<file path="config.mk">
export PLATFORM = ihp-sg13g2
export DESIGN_NAME = i2s_tx_scheduler
export DESIGN_NICKNAME = d
export VERILOG_FILES = /design/src/rtl/i2s_pkg.sv /design/src/rtl/i2s_chan_buffer.sv /design/src/rtl/i2s_tx_scheduler.sv
export SDC_FILE = /design/constraint.sdc
export NUM_CORES = 1
export LEC_CHECK = 0
export BUFFER_PORTS_ARGS = -buffer_cell sg13g2_buf_2
export CAP_MARGIN = 5
export CORE_ASPECT_RATIO = 1.2
export CORE_MARGIN = 20
export CORE_UTILIZATION = 50
export CTS_CLUSTER_DIAMETER = 150
export CTS_CLUSTER_SIZE = 8
export DETAILED_ROUTE_END_ITERATION = 7
export PLACE_DENSITY = 0.78
export SYNTH_ARGS = -nofsm -noshare
export SYNTH_HDL_FRONTEND = slang
export SYNTH_SLANG_ARGS = --single-unit
</file>
<file path="constraint.sdc">
create_clock -name sck -period 5.2 [get_ports sck]
set_input_delay 1.04 -clock sck [delete_from_list [all_inputs] [get_ports sck]]
set_output_delay 1.04 -clock sck [all_outputs]
set_load 0.05 [all_outputs]
</file>
<file path="src/rtl/i2s_pkg.sv">
// rtl/i2s_pkg.sv - shared I2S transmit types and default geometry
package i2s_pkg;

    typedef enum logic {
        CH_LEFT  = 1'b0,
        CH_RIGHT = 1'b1
    } ch_e;

    typedef enum logic {
        S_IDLE = 1'b0,
        S_RUN  = 1'b1
    } sched_state_e;

    localparam int I2S_SLOT_WIDTH = 32;
    localparam int I2S_BIT_WIDTH  = 24;

endpackage

</file>
<file path="src/rtl/i2s_chan_buffer.sv">
// rtl/i2s_chan_buffer.sv - one-deep valid/ready sample holding register
module i2s_chan_buffer
    import i2s_pkg::*;
#(
    parameter int BIT_WIDTH = I2S_BIT_WIDTH
) (
    input  logic                 sck,
    input  logic                 rst,
    input  logic [BIT_WIDTH-1:0] in_data,
    input  logic                 in_valid,
    output logic                 in_ready,
    input  logic                 take,
    output logic                 full,
    output logic [BIT_WIDTH-1:0] data
);

    logic                 full_q, full_d;
    logic [BIT_WIDTH-1:0] data_q, data_d;

    // take only happens while full and accept only while empty, so they never collide
    always_comb begin
        full_d = full_q;
        data_d = data_q;
        if (take) begin
            full_d = 1'b0;
        end
        if (in_valid && !full_q) begin
            data_d = in_data;
            full_d = 1'b1;
        end
    end

    always_ff @(posedge sck or posedge rst) begin
        if (rst) begin
            full_q <= 1'b0;
            data_q <= '0;
        end else begin
            full_q <= full_d;
            data_q <= data_d;
        end
    end

    assign in_ready = !full_q;
    assign full     = full_q;
    assign data     = data_q;

endmodule

</file>
<file path="src/rtl/i2s_tx_scheduler.sv">
// rtl/i2s_tx_scheduler.sv - I2S slot framing and L/R serializer sharing; I2S_TX_SCHED_UNDERRUN_CNT_EN adds underrun_cnt
module i2s_tx_scheduler
    import i2s_pkg::*;
#(
    parameter int BIT_WIDTH  = I2S_BIT_WIDTH,
    parameter int SLOT_WIDTH = I2S_SLOT_WIDTH
) (
    input  logic                 sck,
    input  logic                 rst,
    input  logic                 en,
    input  logic [BIT_WIDTH-1:0] l_data,
    input  logic                 l_valid,
    output logic                 l_ready,
    input  logic [BIT_WIDTH-1:0] r_data,
    input  logic                 r_valid,
    output logic                 r_ready,
    output logic                 ws,
    output logic [BIT_WIDTH-1:0] ser_sample,
    output logic                 ser_valid,
    output logic                 underrun
`ifdef I2S_TX_SCHED_UNDERRUN_CNT_EN
    ,
    output logic [15:0]          underrun_cnt
`endif
);

    localparam int CNT_W = $clog2(SLOT_WIDTH);
    localparam logic [CNT_W-1:0] LAST_BIT = CNT_W'(SLOT_WIDTH - 1);

    sched_state_e         state_q, state_d;
    logic [CNT_W-1:0]     bit_cnt_q, bit_cnt_d;
    ch_e                  ch_q, ch_d;
    logic                 ws_q, ws_d;
    logic                 ser_valid_q, ser_valid_d;
    logic [BIT_WIDTH-1:0] ser_sample_q, ser_sample_d;
    logic                 underrun_q, underrun_d;

    logic                 slot_start;
    ch_e                  new_ch;
    logic                 l_take, r_take;
    logic                 l_full, r_full;
    logic [BIT_WIDTH-1:0] l_buf, r_buf;

    i2s_chan_buffer #(.BIT_WIDTH(BIT_WIDTH)) u_left (
        .sck      (sck),
        .rst      (rst),
        .in_data  (l_data),
        .in_valid (l_valid),
        .in_ready (l_ready),
        .take     (l_take),
        .full     (l_full),
        .data     (l_buf)
    );

    i2s_chan_buffer #(.BIT_WIDTH(BIT_WIDTH)) u_right (
        .sck      (sck),
        .rst      (rst),
        .in_data  (r_data),
        .in_valid (r_valid),
        .in_ready (r_ready),
        .take     (r_take),
        .full     (r_full),
        .data     (r_buf)
    );

    always_comb begin
        state_d      = state_q;
        bit_cnt_d    = bit_cnt_q;
        ch_d         = ch_q;
        ws_d         = ws_q;
        ser_valid_d  = 1'b0;
        ser_sample_d = ser_sample_q;
        underrun_d   = 1'b0;
        slot_start   = 1'b0;
        new_ch       = CH_LEFT;
        l_take       = 1'b0;
        r_take       = 1'b0;

        case (state_q)
            S_IDLE: begin
                if (en) begin
                    state_d    = S_RUN;
                    bit_cnt_d  = '0;
                    ch_d       = CH_LEFT;
                    new_ch     = CH_LEFT;
                    slot_start = 1'b1;
                end
            end
            S_RUN: begin
                if (bit_cnt_q == LAST_BIT) begin
                    bit_cnt_d = '0;
                    // stopping is only allowed once the right slot has fully gone out
                    if (ch_q == CH_RIGHT && !en) begin
                        state_d = S_IDLE;
                        ch_d    = CH_LEFT;
                        ws_d    = 1'b0;
                    end else begin
                        new_ch     = (ch_q == CH_LEFT) ? CH_RIGHT : CH_LEFT;
                        ch_d       = new_ch;
                        slot_start = 1'b1;
                    end
                end else begin
                    bit_cnt_d = bit_cnt_q + CNT_W'(1);
                end
            end
            default: state_d = S_IDLE;
        endcase

        if (slot_start) begin
            ws_d        = (new_ch == CH_RIGHT);
            ser_valid_d = 1'b1;
            if (new_ch == CH_LEFT) begin
                if (l_full) begin
                    ser_sample_d = l_buf;
                    l_take       = 1'b1;
                end else begin
                    ser_sample_d = '0;
                    underrun_d   = 1'b1;
                end
            end else begin
                if (r_full) begin
                    ser_sample_d = r_buf;
                    r_take       = 1'b1;
                end else begin
                    ser_sample_d = '0;
                    underrun_d   = 1'b1;
                end
            end
        end
    end

    always_ff @(posedge sck or posedge rst) begin
        if (rst) begin
            state_q      <= S_IDLE;
            bit_cnt_q    <= '0;
            ch_q         <= CH_LEFT;
            ws_q         <= 1'b0;
            ser_valid_q  <= 1'b0;
            ser_sample_q <= '0;
            underrun_q   <= 1'b0;
        end else begin
            state_q      <= state_d;
            bit_cnt_q    <= bit_cnt_d;
            ch_q         <= ch_d;
            ws_q         <= ws_d;
            ser_valid_q  <= ser_valid_d;
            ser_sample_q <= ser_sample_d;
            underrun_q   <= underrun_d;
        end
    end

    assign ws         = ws_q;
    assign ser_valid  = ser_valid_q;
    assign ser_sample = ser_sample_q;
    assign underrun   = underrun_q;

`ifdef I2S_TX_SCHED_UNDERRUN_CNT_EN
    logic [15:0] underrun_cnt_q, underrun_cnt_d;

    always_comb begin
        underrun_cnt_d = underrun_cnt_q;
        if (underrun_d && underrun_cnt_q != 16'hFFFF) begin
            underrun_cnt_d = underrun_cnt_q + 16'd1;
        end
    end

    always_ff @(posedge sck or posedge rst) begin
        if (rst) begin
            underrun_cnt_q <= '0;
        end else begin
            underrun_cnt_q <= underrun_cnt_d;
        end
    end

    assign underrun_cnt = underrun_cnt_q;
`endif

endmodule
</file>
# Word-level counts from Yosys, hierarchy flattened
# Cells that the tools add are included.
word_totals:
  word_cells: 67
  regBits: 84
  output_inout_bits: 29
  in_bits: 53
op_classes:
  add_sub_neg: 1
  reduce_logical: 13
  mux: 38
  n_eq_ne: 3
  n_bitwise: 1
ops:
  columns: ["cell", "n"]
  rows:
  - ["two-way mux 24 bit", 3]
  - ["two-way mux 1 bit", 28]
  - ["two-way mux 5 bit", 2]
  - ["one-hot mux 5 bit (2 select lines)", 1]
  - ["nonzero test 2 bit", 5]
  - ["one-hot mux 1 bit (2 select lines)", 4]
  - ["adder 5 x 1 -> 5 bit, second input constant", 1]
  - ["equality test 5 bit, second input constant", 1]
  - ["logical AND 1 bit", 3]
  - ["zero test 1 bit", 3]
  - ["AND reduction 3 bit", 1]
  - ["!= test 2 x 1 -> 1 bit, second input constant", 1]
  - ["!= test 2 bit, second input constant", 1]
  - ["AND reduction 2 bit", 1]
  - ["NOT 1 bit", 1]

# Longest topological paths before layout
# Gate-level depths: netlist of run 1.
depth:
  depth_word: 9
  ltp_mapped: 7
  ltp_nobuf: 4

# Modules after synthesis
# Synthesis of run 1 repeated with hierarchy kept, for this count alone.
unflattened:
  cells_unflattened: 295
  hier_area_um2: 6647.9
modules_own_cells:
  columns: ["module", "cells_each", "seq_area_each_um2", "instances", "area_each_um2"]
  rows:
  - ["i2s_chan_buffer", 57, 1224.7, 2, 1825.3]
  - ["i2s_tx_scheduler", 181, 1665.6, 1, 2997.4]

# Worst setup path before layout of run 1
# OpenSTA, ideal clock, no wires.
synth_timing:
  path_kind: "input -> register"
  start: "input l_valid"
  end: "register u_left.data_q[0], in the netlist u_left.data[0]"
  t_required_ns: 5.078
  setup_time_ns: 0.122
  n_path_buf: 1
  stages: 4
  slack_ns: 3.375
  arrival_time_ns: 1.703
  path_cell_list: "inv_1 -> nor2_1 -> buf_1 -> mux2_1"
synth_between:
  elab_chain_cells: 1
synth_lines:
  columns: ["element", "line", "rtl"]
  rows:
  - ["from (decl)", "i2s_tx_scheduler.sv:12", "input logic l_valid,"]
  - ["logical AND 1 bit", "i2s_chan_buffer.sv:27", "if (in_valid && !full_q) begin"]
  - ["to (signal assigned)", "i2s_chan_buffer.sv:39", "data_q <= data_d;"]
  - ["to (decl)", "i2s_chan_buffer.sv:18", "logic [BIT_WIDTH-1:0] data_q, data_d;"]
# No other way between the ends.
# A chain may end at the register's enable or synchronous reset.

# Final worst setup path of run 1
layout_timing:
  start: "input en"
  end: "register ser_sample_q[14], in the netlist ser_sample[14]"
layout_between:
  elab_chain_cells: 6
  elab_cells_between_ends: 10
  cone_classes: "mux: 8; reduce/logical: 2"
layout_lines:
  columns: ["element", "line", "rtl"]
  rows:
  - ["from (decl)", "i2s_tx_scheduler.sv:10", "input logic en,"]
  - ["zero test 1 bit", "i2s_tx_scheduler.sv:93", "if (ch_q == CH_RIGHT && !en) begin"]
  - ["logical AND 1 bit", "i2s_tx_scheduler.sv:93", null]
  - ["two-way mux 1 bit", "i2s_tx_scheduler.sv:93", null]
  - ["two-way mux 1 bit", "i2s_tx_scheduler.sv:90", "if (bit_cnt_q == LAST_BIT) begin"]
  - ["one-hot mux 1 bit (2 select lines)", "i2s_tx_scheduler.sv:79", "case (state_q)"]
  - ["two-way mux 24 bit", "i2s_tx_scheduler.sv:112", "if (new_ch == CH_LEFT) begin"]
  - ["to (signal assigned)", "i2s_tx_scheduler.sv:147", "ser_sample_q <= ser_sample_d;"]
  - ["to (decl)", "i2s_tx_scheduler.sv:35", "logic [BIT_WIDTH-1:0] ser_sample_q, ser_sample_d;"]
# Several ways; a longest one is shown, not always the timed one.

==> results of run 1 <==
## per-layer routing
| metal | vias to the layer above | wire, um | track usage |
|---|---|---|---|
| Metal1 | 1300 | - | - |
| Metal2 | 1071 | 6156 | 0.1749 |
| Metal3 | 21 | 5189 | 0.1124 |
| Metal4 | 0 | 139 | 0 |
| Metal5 | - | 0 | 0 |
## through the flow
step | cell area, sq um | utilization
after floorplan | 6374 | -
after global placement | 7178 | 0.5777
after detailed placement | 7178 | 0.5777
after CTS | 7635 | 0.6145
after global routing | 7635 | 0.6145
final | 7635 | 0.6145
## worst min-delay path: cells and delay by family, from the launching register on
family | cells | cell delay, ns
flops | 1 | 0.18
simple gates | 2 | 0.08
## Yosys cell counts
cell | count | share of area
sg13g2_buf_1 | 7 | 0.0080
sg13g2_nand2_1 | 53 | 0.060
sg13g2_xor2_1 | 1 | 0.0023
sg13g2_or2_1 | 1 | 0.0014
sg13g2_nor4_2 | 1 | 0.0034
sg13g2_nand3_1 | 35 | 0.050
sg13g2_inv_1 | 8 | 0.0068
sg13g2_nand2b_1 | 27 | 0.038
sg13g2_dfrbpq_1 | 84 | 0.65
sg13g2_o21ai_1 | 8 | 0.011
sg13g2_and4_1 | 1 | 0.0023
sg13g2_xnor2_1 | 1 | 0.0023
sg13g2_buf_2 | 4 | 0.0057
sg13g2_nand4_1 | 2 | 0.0034
sg13g2_nor2b_1 | 1 | 0.0014
sg13g2_buf_8 | 2 | 0.0074
sg13g2_nor2_1 | 3 | 0.0034
sg13g2_mux2_1 | 48 | 0.14
sg13g2_nand3b_1 | 1 | 0.0020
sg13g2_a221oi_1 | 1 | 0.0023
sg13g2_a21oi_1 | 4 | 0.0057
## worst max path at each step
stage | startpoint | to | slack [ns] | cells after the start
after floorplan | rst | bit_cnt_q[0]$_DFFE_PP0P_ | 2.50 | 1
after global placement | r_valid | u_right.data[9]$_DFFE_PP0P_ | 3.03 | 6
after detailed placement | en | ser_sample[14]$_DFFE_PP0P_ | 2.94 | 7
after CTS | en | ser_sample[14]$_DFFE_PP0P_ | 3.30 | 7
after global routing | en | ser_sample[19]$_DFFE_PP0P_ | 3.20 | 7
final | en | ser_sample[14]$_DFFE_PP0P_ | 3.27 | 7
## sequential cells by signal, summed over array words and instances, names as in the netlist
register / count
u_right.full: 1
ws: 1
ch_q: 1
u_left.data: 24
u_left.full: 1
ser_sample: 24
bit_cnt_q: 5
underrun: 1
ser_valid: 1
u_right.data: 24
state_q: 1
## final cells by class
type / count / share of cell area
clock inverters: 12 / 0.008555
repair buffers: 109 / 0.1229
multi-input cells: 188 / 0.2726
flip-flops and latches: 84 / 0.5390
clock buffers: 17 / 0.05133
inverters: 8 / 0.005703
## cell families (layout without fill, tap and decap cells)
family	after synthesis	count (layout)
buffers and inverters	21	146
muxes	48	48
xor gates and xnor gates	2	2
and+or+nand+nor	125	125
AOI/OAI and AO/OA	13	13
DFF	84	84
## placed cells by master (no fill, tap or decap), types with 2 or more instances in the layout
cell,count
sg13g2_a21oi_1,4
sg13g2_mux2_1,48
sg13g2_nand3_1,35
sg13g2_dfrbpq_1,84
sg13g2_buf_1,28
sg13g2_nand2_1,53
sg13g2_buf_8,16
sg13g2_inv_1,20
sg13g2_nor2_1,3
sg13g2_nand4_1,2
sg13g2_o21ai_1,8
sg13g2_buf_2,81
sg13g2_nand2b_1,27
## report_power, final
| group | internal (mW) | switching (mW) |
|---|---|---|
| Sequential | 1.19 | 0.0917 |
| Combinational | 0.180 | 0.271 |
| Clock | 0.239 | 0.166 |
==> results_tabular.tex, run 1 <==
\begin{tabular}{lr}
\hline
Metric & Value \\
\hline
\multicolumn{2}{l}{\textbf{STA}} \\
\quad Max Fclk & 518.9 MHz \\
\quad Min cycle time layout & 1.927 ns \\
\quad Max transition margin & 0.8591 \\
\quad Final count of negative-setup-slack endpoints & 0 \\
\quad Post-route fraction of the period consumed by the critical path & 0.3706 \\
\quad Final Skew & 0.005411 ns \\
\quad Final worst slack & 3.273 ns \\
\quad Final hold violation count & 0 \\
\quad Final number of max-transition violations & 0 \\
\quad Worst Tran Pin Value & 0.3532 ns \\
\quad Final worst hold slack & 0.3037 ns \\
\quad Unrepaired setup endpoints after global routing & no \\
\quad Number of max-fanout violations in the final report & 1 \\
\quad Setup TNS & 0 ns \\
\multicolumn{2}{l}{\textbf{Clock network}} \\
\quad Clock latency at the later pin of the worst-skew pair & 0.33 ns \\
\quad Clock transition at the registers of the reported paths & 0.03 ns \\
\quad Count of hold-fix buffers inserted at cts & 0 \\
\quad Maximum level of the CTS H-tree & 4 \\
\quad Largest buffer count on any clock path & 2 \\
\quad Cell at the root of the clock tree & sg13g2\_buf\_4 \\
\quad Post-CTS setup repair buffer count & 0 \\
\quad Post-CTS sizing & 0 \\
\quad TritonCTS clock tree & done \\
\quad \# clock sinks & 84 \\
\quad Number of buffers added by the clock tree synthesis step & 17 \\
\multicolumn{2}{l}{\textbf{Place}} \\
\quad HPWL after detailed placement & 9016 um \\
\quad Routability congestion estimate from global placement & 0.5129 \\
\quad Number of buffers inserted by port buffering & 81 \\
\quad Number of placed cells counting well taps & 389 \\
\quad Worst setup slack after placement & 2.945 ns \\
\multicolumn{2}{l}{\textbf{Route}} \\
\quad Wirelength, routed & 11490 um \\
\quad Per-cell routed wire length & 27.48 um \\
\quad Number of optimization iterations in the first detailed-route pass & 4 \\
\quad Detail-routed via count per cell & 5.722 \\
\quad Routed Antenna Nets & 0 \\
\quad Number of vias in the routed layout & 2392 \\
\quad Total DRC errors in the routed layout & 0 \\
\quad Iteration-0 DRC Markers & 122 \\
\multicolumn{2}{l}{\textbf{Worst setup path}} \\
\quad Nature of the critical path startpoint & input pin \\
\quad R2R Path Start & bit\_cnt\_q[0]\$\_DFFE\_PP0P\_ \\
\quad Logic depth of the worst register-to-register path & 6 \\
\quad Kind of capture point of the worst setup path & flip-flop \\
\quad Critical path, cell by cell & buf\_2 -> inv\_1 -> a221oi\_1 -> buf\_1 -> buf\_1 -> nand2b\_1 -> nand3\_1 \\
\quad Critical-path maximum fanout & 8 \\
\quad Setup slack of the most critical reg-to-reg path & 3.59 ns \\
\quad Crit path buf inv count & 4 \\
\quad Endpoint arrival time on the critical path & 2.13 ns \\
\quad Kind of cell with the highest combined delay on the critical path & buffers and inverters \\
\quad Most prevalent standard cell on the critical path & sg13g2\_buf\_1 \\
\quad Critical path class & in2reg \\
\quad Worst path max stage delay & 0.34 ns \\
\quad Worst Path Required & 5.40 ns \\
\quad Slowest library cell on the worst path & sg13g2\_a221oi\_1 \\
\quad Critical R2R Capture & ser\_sample[14]\$\_DFFE\_PP0P\_ \\
\multicolumn{2}{l}{\textbf{Yosys}} \\
\quad Post-synthesis instance area & 0.006374 sq mm \\
\quad Synthesized netlist cell count & 293 \\
\quad Fraction of synthesized area in multiplexers & 0.1366 \\
\quad Complex-gate fraction of the synthesized area & 0.01936 \\
\quad Cell variety after synth & 21 \\
\quad Post-synthesis sequential area ratio & 0.6456 \\
\quad Largest family of logic cells by synthesized area & simple AND/OR/NAND/NOR gates \\
\quad Parity-gate share of the synthesized area counting xor and xnor cells & 0.004555 \\
\quad Syn Nets & 346 \\
\quad Synth Register Bits & 84 \\
\quad Area fraction in and, or, nand and nor cells after synthesis & 0.1660 \\
\quad Avg Cell Area, Syn & 21.75 sq um \\
\quad Yosys warning count & 1 \\
\multicolumn{2}{l}{\textbf{Pwr}} \\
\quad VDD IR max & 2.412 mV \\
\quad Power density over the cells & 279.7 mW/mm\^{}2 \\
\quad Leakage power of the design & 350.4 nW \\
\quad Total power after layout & 2.136 mW \\
\multicolumn{2}{l}{\textbf{GRT}} \\
\quad Overall fraction of global-route tracks in use & 0.07010 \\
\quad Antenna violations before repair & 0 \\
\quad Wire length of the first global-routing pass & 17940 um \\
\quad Number of global-route vias before repair & 2599 \\
\quad Residual overflow from global routing & 0 \\
\quad Maximum number of pins on one net before global-route repair & 17 \\
\multicolumn{2}{l}{\textbf{Cells and area}} \\
\quad Count of nets after finishing & 461 \\
\quad Number of fillers in the final layout & 610 \\
\quad Number of antenna cells inserted & 0 \\
\quad Layout cell share with drive strength beyond 1 & 0.2368 \\
\quad Number of standard cells in the layout, taps in and fillers out & 418 \\
\quad Multi-input gate area in the final layout & 0.002081 sq mm \\
\quad Layout overhead on the synthesized area & 19.78\% \\
\quad Storage element area & 0.004115 sq mm \\
\multicolumn{2}{l}{\textbf{Floorplan}} \\
\quad Area of the die & 0.02342 sq mm \\
\quad Core Rows & 32 \\
\quad Width of the die & 143.1 um \\
\quad Floorplan core area & 0.01243 sq mm \\
\quad Height of the chip & 163.7 um \\
\quad Tapcells inserted & 0 \\
\quad I/O pin count & 82 \\
\quad Initial standard-cell utilization of the core & 0.5130 \\
\multicolumn{2}{l}{\textbf{Hold path}} \\
\quad Number of cells traversed by the worst hold path & 2 \\
\quad Min-delay src & u\_left.data[20]\$\_DFFE\_PP0P\_ \\
\quad Worst Hold Endpoint & ser\_sample[20]\$\_DFFE\_PP0P\_ \\
\quad Hold WC Path Type & reg2reg \\
\multicolumn{2}{l}{\textbf{Run status}} \\
\quad Result of the run & finished, violations left \\
\quad Violated checks & fanout limit \\
\multicolumn{2}{l}{\textbf{Flow run}} \\
\quad Max-cap violations & 0 \\
\hline
\end{tabular}
(Power assumes the default switching activity.)
==> run 2: changes to the inputs <==
Clock period 5.2 ns to 1.8 ns, I/O delays scaled along.
==> run 2 against run 1 <==
  * The flow still finishes with violations (fanout limit)
  * Routed wire length grew 3.8%
  * Flip-flop and latch count stayed put
  * Clock power grew to 2.9 times the previous value
  * Sequential power rose to 2.9 times the previous value
  * Non-clock buffer count increased by 9
  * Clock-buffer cell count did not move
  * Total power rose to 2.9 times the previous value
  * Via count grew 3.8%
  * Register-to-register slack worse by 3.3 ns
  * Critical endpoint is now ser_sample[3]$_DFFE_PP0P_
  * Largest power group unchanged
  * Highest routed layer unchanged
==> results_tabular.tex, run 2 (synthesized netlist as in run 1, its figures left out) <==
\begin{tabular}{lr}
\hline
Metric & Value \\
\hline
\multicolumn{2}{l}{\textbf{Clock network}} \\
\quad Cell at the root of the clock tree & sg13g2\_buf\_4 \\
\quad \# clock sinks & 84 \\
\quad Post-CTS setup repair buffer count & 0 \\
\quad TritonCTS clock tree & done \\
\quad Number of buffers added by the clock tree synthesis step & 17 \\
\quad Largest buffer count on any clock path & 2 \\
\quad Clock transition at the registers of the reported paths & 0.03 ns \\
\quad Clock latency at the later pin of the worst-skew pair & 0.33 ns \\
\quad Post-CTS sizing & 0 \\
\quad Maximum level of the CTS H-tree & 4 \\
\quad Count of hold-fix buffers inserted at cts & 0 \\
\multicolumn{2}{l}{\textbf{STA}} \\
\quad Final hold violation count & 0 \\
\quad Final worst hold slack & 0.2139 ns \\
\quad Final Skew & 0.002295 ns \\
\quad Setup TNS & 0 ns \\
\quad Post-route fraction of the period consumed by the critical path & 0.8505 \\
\quad Min cycle time layout & 1.531 ns \\
\quad Number of max-fanout violations in the final report & 1 \\
\quad Max transition margin & 0.8142 \\
\quad Max Fclk & 653.2 MHz \\
\quad Unrepaired setup endpoints after global routing & no \\
\quad Final count of negative-setup-slack endpoints & 0 \\
\quad Final number of max-transition violations & 0 \\
\quad Worst Tran Pin Value & 0.4660 ns \\
\multicolumn{2}{l}{\textbf{Pwr}} \\
\quad Total power after layout & 6.188 mW \\
\quad VDD IR max & 8.395 mV \\
\quad Proportion of power drawn by flip-flops and latches & 0.598 \\
\quad Leakage power of the design & 342.7 nW \\
\quad Switching Power & 1.543 mW \\
\quad Power density over the cells & 802.6 mW/mm\^{}2 \\
\quad Cell Int Power & 4.644 mW \\
\quad Logic gate share of total power & 0.212 \\
\quad Clk pwr share & 0.190 \\
\quad Fraction of power spent switching nets & 0.2494 \\
\multicolumn{2}{l}{\textbf{Worst setup path}} \\
\quad Critical R2R Capture & ser\_sample[3]\$\_DFFE\_PP0P\_ \\
\quad Nature of the critical path startpoint & flip-flop \\
\quad Setup slack of the most critical reg-to-reg path & 0.27 ns \\
\quad Crit path buf inv count & 1 \\
\quad Kind of capture point of the worst setup path & flip-flop \\
\quad Critical path class & reg2reg \\
\quad Critical path, cell by cell & nand4\_1 -> nor4\_2 -> buf\_1 -> nand2\_1 -> nand3\_1 \\
\quad Endpoint arrival time on the critical path & 1.74 ns \\
\quad R2R Path Start & bit\_cnt\_q[0]\$\_DFFE\_PP0P\_ \\
\quad Worst Path Required & 2.01 ns \\
\quad Critical-path maximum fanout & 8 \\
\quad Worst path max stage delay & 0.45 ns \\
\quad Slowest library cell on the worst path & sg13g2\_nor4\_2 \\
\quad Kind of cell with the highest combined delay on the critical path & simple AND/OR/NAND/NOR gates \\
\quad Logic depth of the worst register-to-register path & 5 \\
\multicolumn{2}{l}{\textbf{Hold path}} \\
\quad Min-delay src & r\_data[5] \\
\quad Worst Hold Endpoint & u\_right.data[5]\$\_DFFE\_PP0P\_ \\
\quad Hold WC Path Type & in2reg \\
\quad Number of cells traversed by the worst hold path & 2 \\
\multicolumn{2}{l}{\textbf{Floorplan}} \\
\quad Height of the chip & 163.7 um \\
\quad Core Rows & 32 \\
\quad Width of the die & 143.1 um \\
\quad Tapcells inserted & 0 \\
\quad Initial standard-cell utilization of the core & 0.5130 \\
\quad Area of the die & 0.02342 sq mm \\
\quad I/O pin count & 82 \\
\quad Floorplan core area & 0.01243 sq mm \\
\multicolumn{2}{l}{\textbf{GRT}} \\
\quad Wire length of the first global-routing pass & 18370 um \\
\quad Overall fraction of global-route tracks in use & 0.07225 \\
\quad Number of global-route vias before repair & 2733 \\
\quad Antenna violations before repair & 0 \\
\quad Residual overflow from global routing & 0 \\
\quad Maximum number of pins on one net before global-route repair & 17 \\
\multicolumn{2}{l}{\textbf{Cells and area}} \\
\quad Number of standard cells in the layout, taps in and fillers out & 427 \\
\quad Number of fillers in the final layout & 627 \\
\quad Multi-input gate area in the final layout & 0.002081 sq mm \\
\quad Storage element area & 0.004115 sq mm \\
\quad Layout cell share with drive strength beyond 1 & 0.2436 \\
\quad Layout overhead on the synthesized area & 20.95\% \\
\quad Count of nets after finishing & 470 \\
\quad Commonest non-fill, non-tap cells in the layout & 85 x sg13g2\_buf\_2, 84 x sg13g2\_dfrbpq\_1, 53 x sg13g2\_nand2\_1 \\
\quad Number of antenna cells inserted & 0 \\
\quad Commonest non-fill, non-tap cell in the layout & sg13g2\_buf\_2 \\
\multicolumn{2}{l}{\textbf{Flow run}} \\
\quad Max-cap violations & 0 \\
\multicolumn{2}{l}{\textbf{Route}} \\
\quad Routed Antenna Nets & 0 \\
\quad Number of vias in the routed layout & 2482 \\
\quad Detail-routed via count per cell & 5.813 \\
\quad Per-cell routed wire length & 27.92 um \\
\quad Iteration-0 DRC Markers & 132 \\
\quad Number of optimization iterations in the first detailed-route pass & 4 \\
\quad Total DRC errors in the routed layout & 0 \\
\quad Wirelength, routed & 11920 um \\
\multicolumn{2}{l}{\textbf{Run status}} \\
\quad Violated checks & fanout limit \\
\quad Result of the run & finished, violations left \\
\multicolumn{2}{l}{\textbf{Place}} \\
\quad Number of placed cells counting well taps & 398 \\
\quad Routability congestion estimate from global placement & 0.5103 \\
\quad Number of buffers inserted by port buffering & 81 \\
\quad HPWL after detailed placement & 9194 um \\
\hline
\end{tabular}
## run 2: power by group through the flow
| stage | sequential [mW] | clock [mW] | combinational, mW |
|---|---|---|---|
| CTS | 3.71 | 1.19 | 1.33 |
| finish | 3.70 | 1.17 | 1.31 |
| floorplan | 4.09 | 0 | 0.500 |
| global placement | 3.72 | 0 | 1.29 |
| detailed placement | 3.73 | 0 | 1.32 |
| global route | 3.76 | 1.26 | 1.41 |
## run 2: routing by layer
| layer | vias up | part of all wire | GRT usage | wire [um] |
|---|---|---|---|---|
| Metal5 | - | 0 | 0 | 0 |
| Metal4 | 0 | 0.0063 | 0 | 75 |
| Metal3 | 18 | 0.45 | 0.1141 | 5342 |
| Metal2 | 1141 | 0.55 | 0.1825 | 6503 |
| Metal1 | 1323 | - | - | - |
## run 2: worst max-delay path by stage
stage                                     end                startpoint  depth (start not counted)
global route        ser_sample[4]$_DFFE_PP0P_  bit_cnt_q[0]$_DFFE_PP0P_                          5
global placement    ser_sample[7]$_DFFE_PP0P_  bit_cnt_q[0]$_DFFE_PP0P_                          5
detailed placement  ser_sample[3]$_DFFE_PP0P_  bit_cnt_q[0]$_DFFE_PP0P_                          5
CTS                 ser_sample[3]$_DFFE_PP0P_  bit_cnt_q[0]$_DFFE_PP0P_                          5
floorplan            bit_cnt_q[0]$_DFFE_PP0P_                       rst                          1
finish              ser_sample[3]$_DFFE_PP0P_  bit_cnt_q[0]$_DFFE_PP0P_                          5
## run 2: through the flow
stage / worst slack, ns / instance area, sq um / util
finish: 0.2690 / 7709 / 0.6205
global route: 0.1301 / 7709 / 0.6205
CTS: 0.2574 / 7709 / 0.6205
detailed placement: 0.3034 / 7252 / 0.5837
global placement: 0.3407 / 7252 / 0.5837
floorplan: 0.5002 / 6376 / -
## run 2: cell type report
cell class                 count  area share
timing repair buffer         118      0.1311
multi-input combinational    188      0.2699
sequential                    84      0.5338
inverter                       8    0.005884
clock inverter                12    0.008473
clock buffer                  17     0.05084
==> run 3: changes to the inputs <==
Settings changed: CORE_UTILIZATION 50 to 45, PLACE_DENSITY 0.78 to 0.72.
==> run 3 against run 2 <==
  * The flow still finishes with violations (fanout limit)
  * Routed wire length fell by 1.7%
  * Combinational power barely moved
  * Final cell count fell by 0.47%
==> results_tabular.tex, run 3 (synthesized netlist as in run 1, its figures left out) <==
\begin{tabular}{lr}
\hline
Metric & Value \\
\hline
\multicolumn{2}{l}{\textbf{Cells and area}} \\
\quad Post-layout utilization of the core & 0.5684 \\
\quad Multi-input gate area in the final layout & 0.002081 sq mm \\
\quad Number of fillers in the final layout & 718 \\
\quad Count of nets after finishing & 468 \\
\quad Layout cell share with drive strength beyond 1 & 0.2400 \\
\quad Post-layout instance area & 0.007691 sq mm \\
\quad Number of antenna cells inserted & 0 \\
\quad Commonest non-fill, non-tap cells in the layout & 84 x sg13g2\_dfrbpq\_1, 83 x sg13g2\_buf\_2, 53 x sg13g2\_nand2\_1 \\
\quad Storage element area & 0.004115 sq mm \\
\quad Layout overhead on the synthesized area & 20.67\% \\
\quad Commonest non-fill, non-tap cell in the layout & sg13g2\_dfrbpq\_1 \\
\multicolumn{2}{l}{\textbf{Place}} \\
\quad Worst setup slack after placement & 0.3676 ns \\
\quad Post-placement cell area & 0.007234 sq mm \\
\quad Number of buffers inserted by port buffering & 81 \\
\quad Routability congestion estimate from global placement & 0.5223 \\
\quad HPWL after detailed placement & 9144 um \\
\multicolumn{2}{l}{\textbf{Hold path}} \\
\quad Number of cells traversed by the worst hold path & 2 \\
\quad Worst Hold Endpoint & u\_right.data[2]\$\_DFFE\_PP0P\_ \\
\quad Min-delay src & r\_data[2] \\
\quad Hold WC Path Type & in2reg \\
\multicolumn{2}{l}{\textbf{Clock network}} \\
\quad Cell at the root of the clock tree & sg13g2\_buf\_4 \\
\quad Count of hold-fix buffers inserted at cts & 0 \\
\quad Post-CTS setup repair buffer count & 0 \\
\quad TritonCTS clock tree & done \\
\quad Number of buffers added by the clock tree synthesis step & 17 \\
\quad \# clock sinks & 84 \\
\quad Maximum level of the CTS H-tree & 4 \\
\quad Post-CTS sizing & 0 \\
\quad Clock latency at the later pin of the worst-skew pair & 0.34 ns \\
\quad Clock transition at the registers of the reported paths & 0.03 ns \\
\quad Largest buffer count on any clock path & 2 \\
\multicolumn{2}{l}{\textbf{STA}} \\
\quad Final worst slack & 0.3690 ns \\
\quad Post-route fraction of the period consumed by the critical path & 0.7950 \\
\quad Setup TNS & 0 ns \\
\quad Max Fclk & 698.8 MHz \\
\quad Final number of max-transition violations & 0 \\
\quad Max transition margin & 0.8536 \\
\quad Number of max-fanout violations in the final report & 1 \\
\quad Final Skew & 0.008167 ns \\
\quad Final worst hold slack & 0.2073 ns \\
\quad Min cycle time layout & 1.431 ns \\
\quad Worst Tran Pin Value & 0.3671 ns \\
\quad Unrepaired setup endpoints after global routing & no \\
\quad Final count of negative-setup-slack endpoints & 0 \\
\quad Final hold violation count & 0 \\
\multicolumn{2}{l}{\textbf{Route}} \\
\quad Total DRC errors in the routed layout & 0 \\
\quad Iteration-0 DRC Markers & 109 \\
\quad Number of vias in the routed layout & 2474 \\
\quad Wirelength, routed & 11720 um \\
\quad Per-cell routed wire length & 27.58 um \\
\quad Number of optimization iterations in the first detailed-route pass & 4 \\
\quad Routed Antenna Nets & 0 \\
\quad Detail-routed via count per cell & 5.821 \\
\multicolumn{2}{l}{\textbf{Pwr}} \\
\quad Power density over the cells & 803.7 mW/mm\^{}2 \\
\quad VDD IR max & 6.603 mV \\
\quad Leakage power of the design & 413.9 nW \\
\multicolumn{2}{l}{\textbf{Worst setup path}} \\
\quad R2R Path Start & bit\_cnt\_q[0]\$\_DFFE\_PP0P\_ \\
\quad Kind of capture point of the worst setup path & flip-flop \\
\quad Critical path class & reg2reg \\
\quad Logic depth of the worst register-to-register path & 5 \\
\quad Nature of the critical path startpoint & flip-flop \\
\quad Critical-path maximum fanout & 8 \\
\quad Critical R2R Capture & ser\_sample[19]\$\_DFFE\_PP0P\_ \\
\quad Endpoint arrival time on the critical path & 1.64 ns \\
\quad Setup crit start & bit\_cnt\_q[0]\$\_DFFE\_PP0P\_ \\
\quad Setup slack of the most critical reg-to-reg path & 0.37 ns \\
\quad Worst Path Required & 2.01 ns \\
\multicolumn{2}{l}{\textbf{Floorplan}} \\
\quad Width of the die & 148.6 um \\
\quad Initial standard-cell utilization of the core & 0.4710 \\
\quad Area of the die & 0.02533 sq mm \\
\quad I/O pin count & 82 \\
\quad Core Rows & 33 \\
\quad Tapcells inserted & 0 \\
\quad Height of the chip & 170.4 um \\
\quad Floorplan core area & 0.01353 sq mm \\
\multicolumn{2}{l}{\textbf{GRT}} \\
\quad Overall fraction of global-route tracks in use & 0.06648 \\
\quad Wire length of the first global-routing pass & 18350 um \\
\quad Antenna violations before repair & 0 \\
\quad Maximum number of pins on one net before global-route repair & 17 \\
\quad Residual overflow from global routing & 0 \\
\quad Number of global-route vias before repair & 2718 \\
\multicolumn{2}{l}{\textbf{Flow run}} \\
\quad Max-cap violations & 0 \\
\multicolumn{2}{l}{\textbf{Run status}} \\
\quad Result of the run & finished, violations left \\
\quad Violated checks & fanout limit \\
\hline
\end{tabular}
==> run 3: cell types whose count changed in the layout (fill, tap and decap cells not counted), sizes merged <==
| cell | delta |
|---|---|
| buf | -2 |
==> run 3: per-stage QoR <==
step / power (mW) / cells
6_report: 6.181 / 425
5_1_grt: 6.444 / 425
4_1_cts: 6.229 / 425
3_5_place_dp: 5.043 / 396
3_3_place_gp: 5.005 / 396
2_1_floorplan: 4.592 / 293
==> run 3: worst max path at each step <==
stage / to / slack [ns]
global placement: u_left.data[6]$_DFFE_PP0P_ / 0.41
global route: ser_sample[12]$_DFFE_PP0P_ / 0.15
detailed placement: ser_sample[14]$_DFFE_PP0P_ / 0.37
finish: ser_sample[19]$_DFFE_PP0P_ / 0.37
floorplan: bit_cnt_q[0]$_DFFE_PP0P_ / 0.50
CTS: ser_sample[19]$_DFFE_PP0P_ / 0.33
==> run 3: power breakdown <==
part	switching, mW	internal [mW]
clock	0.483	0.690
combinational	0.784	0.523
sequential	0.270	3.43
==> run 3: layout make-up <==
type | count | share of cell area
sequential | 84 | 0.5350
clock inverter | 12 | 0.008493
timing repair buffer | 116 | 0.1290
clock buffer | 17 | 0.05096
inverter | 8 | 0.005898
multi-input combinational | 188 | 0.2706
==> run 3: critical path, cell delays in order (launching register included) <==
cell and delay, ns:
sg13g2_dfrbpq_1 0.25, sg13g2_nand4_1 0.28, sg13g2_o21ai_1 0.38, sg13g2_buf_1 0.26, sg13g2_nand2_1 0.09, sg13g2_nand3_1 0.05
==> run 3: layer usage <==
metal | share of wire | GRT usage | wire length, um
Metal5 | 0 | 0 | 0
Metal2 | 0.51 | 0.1621 | 6015
Metal4 | 0.013 | 0 | 157
Metal3 | 0.47 | 0.1097 | 5546
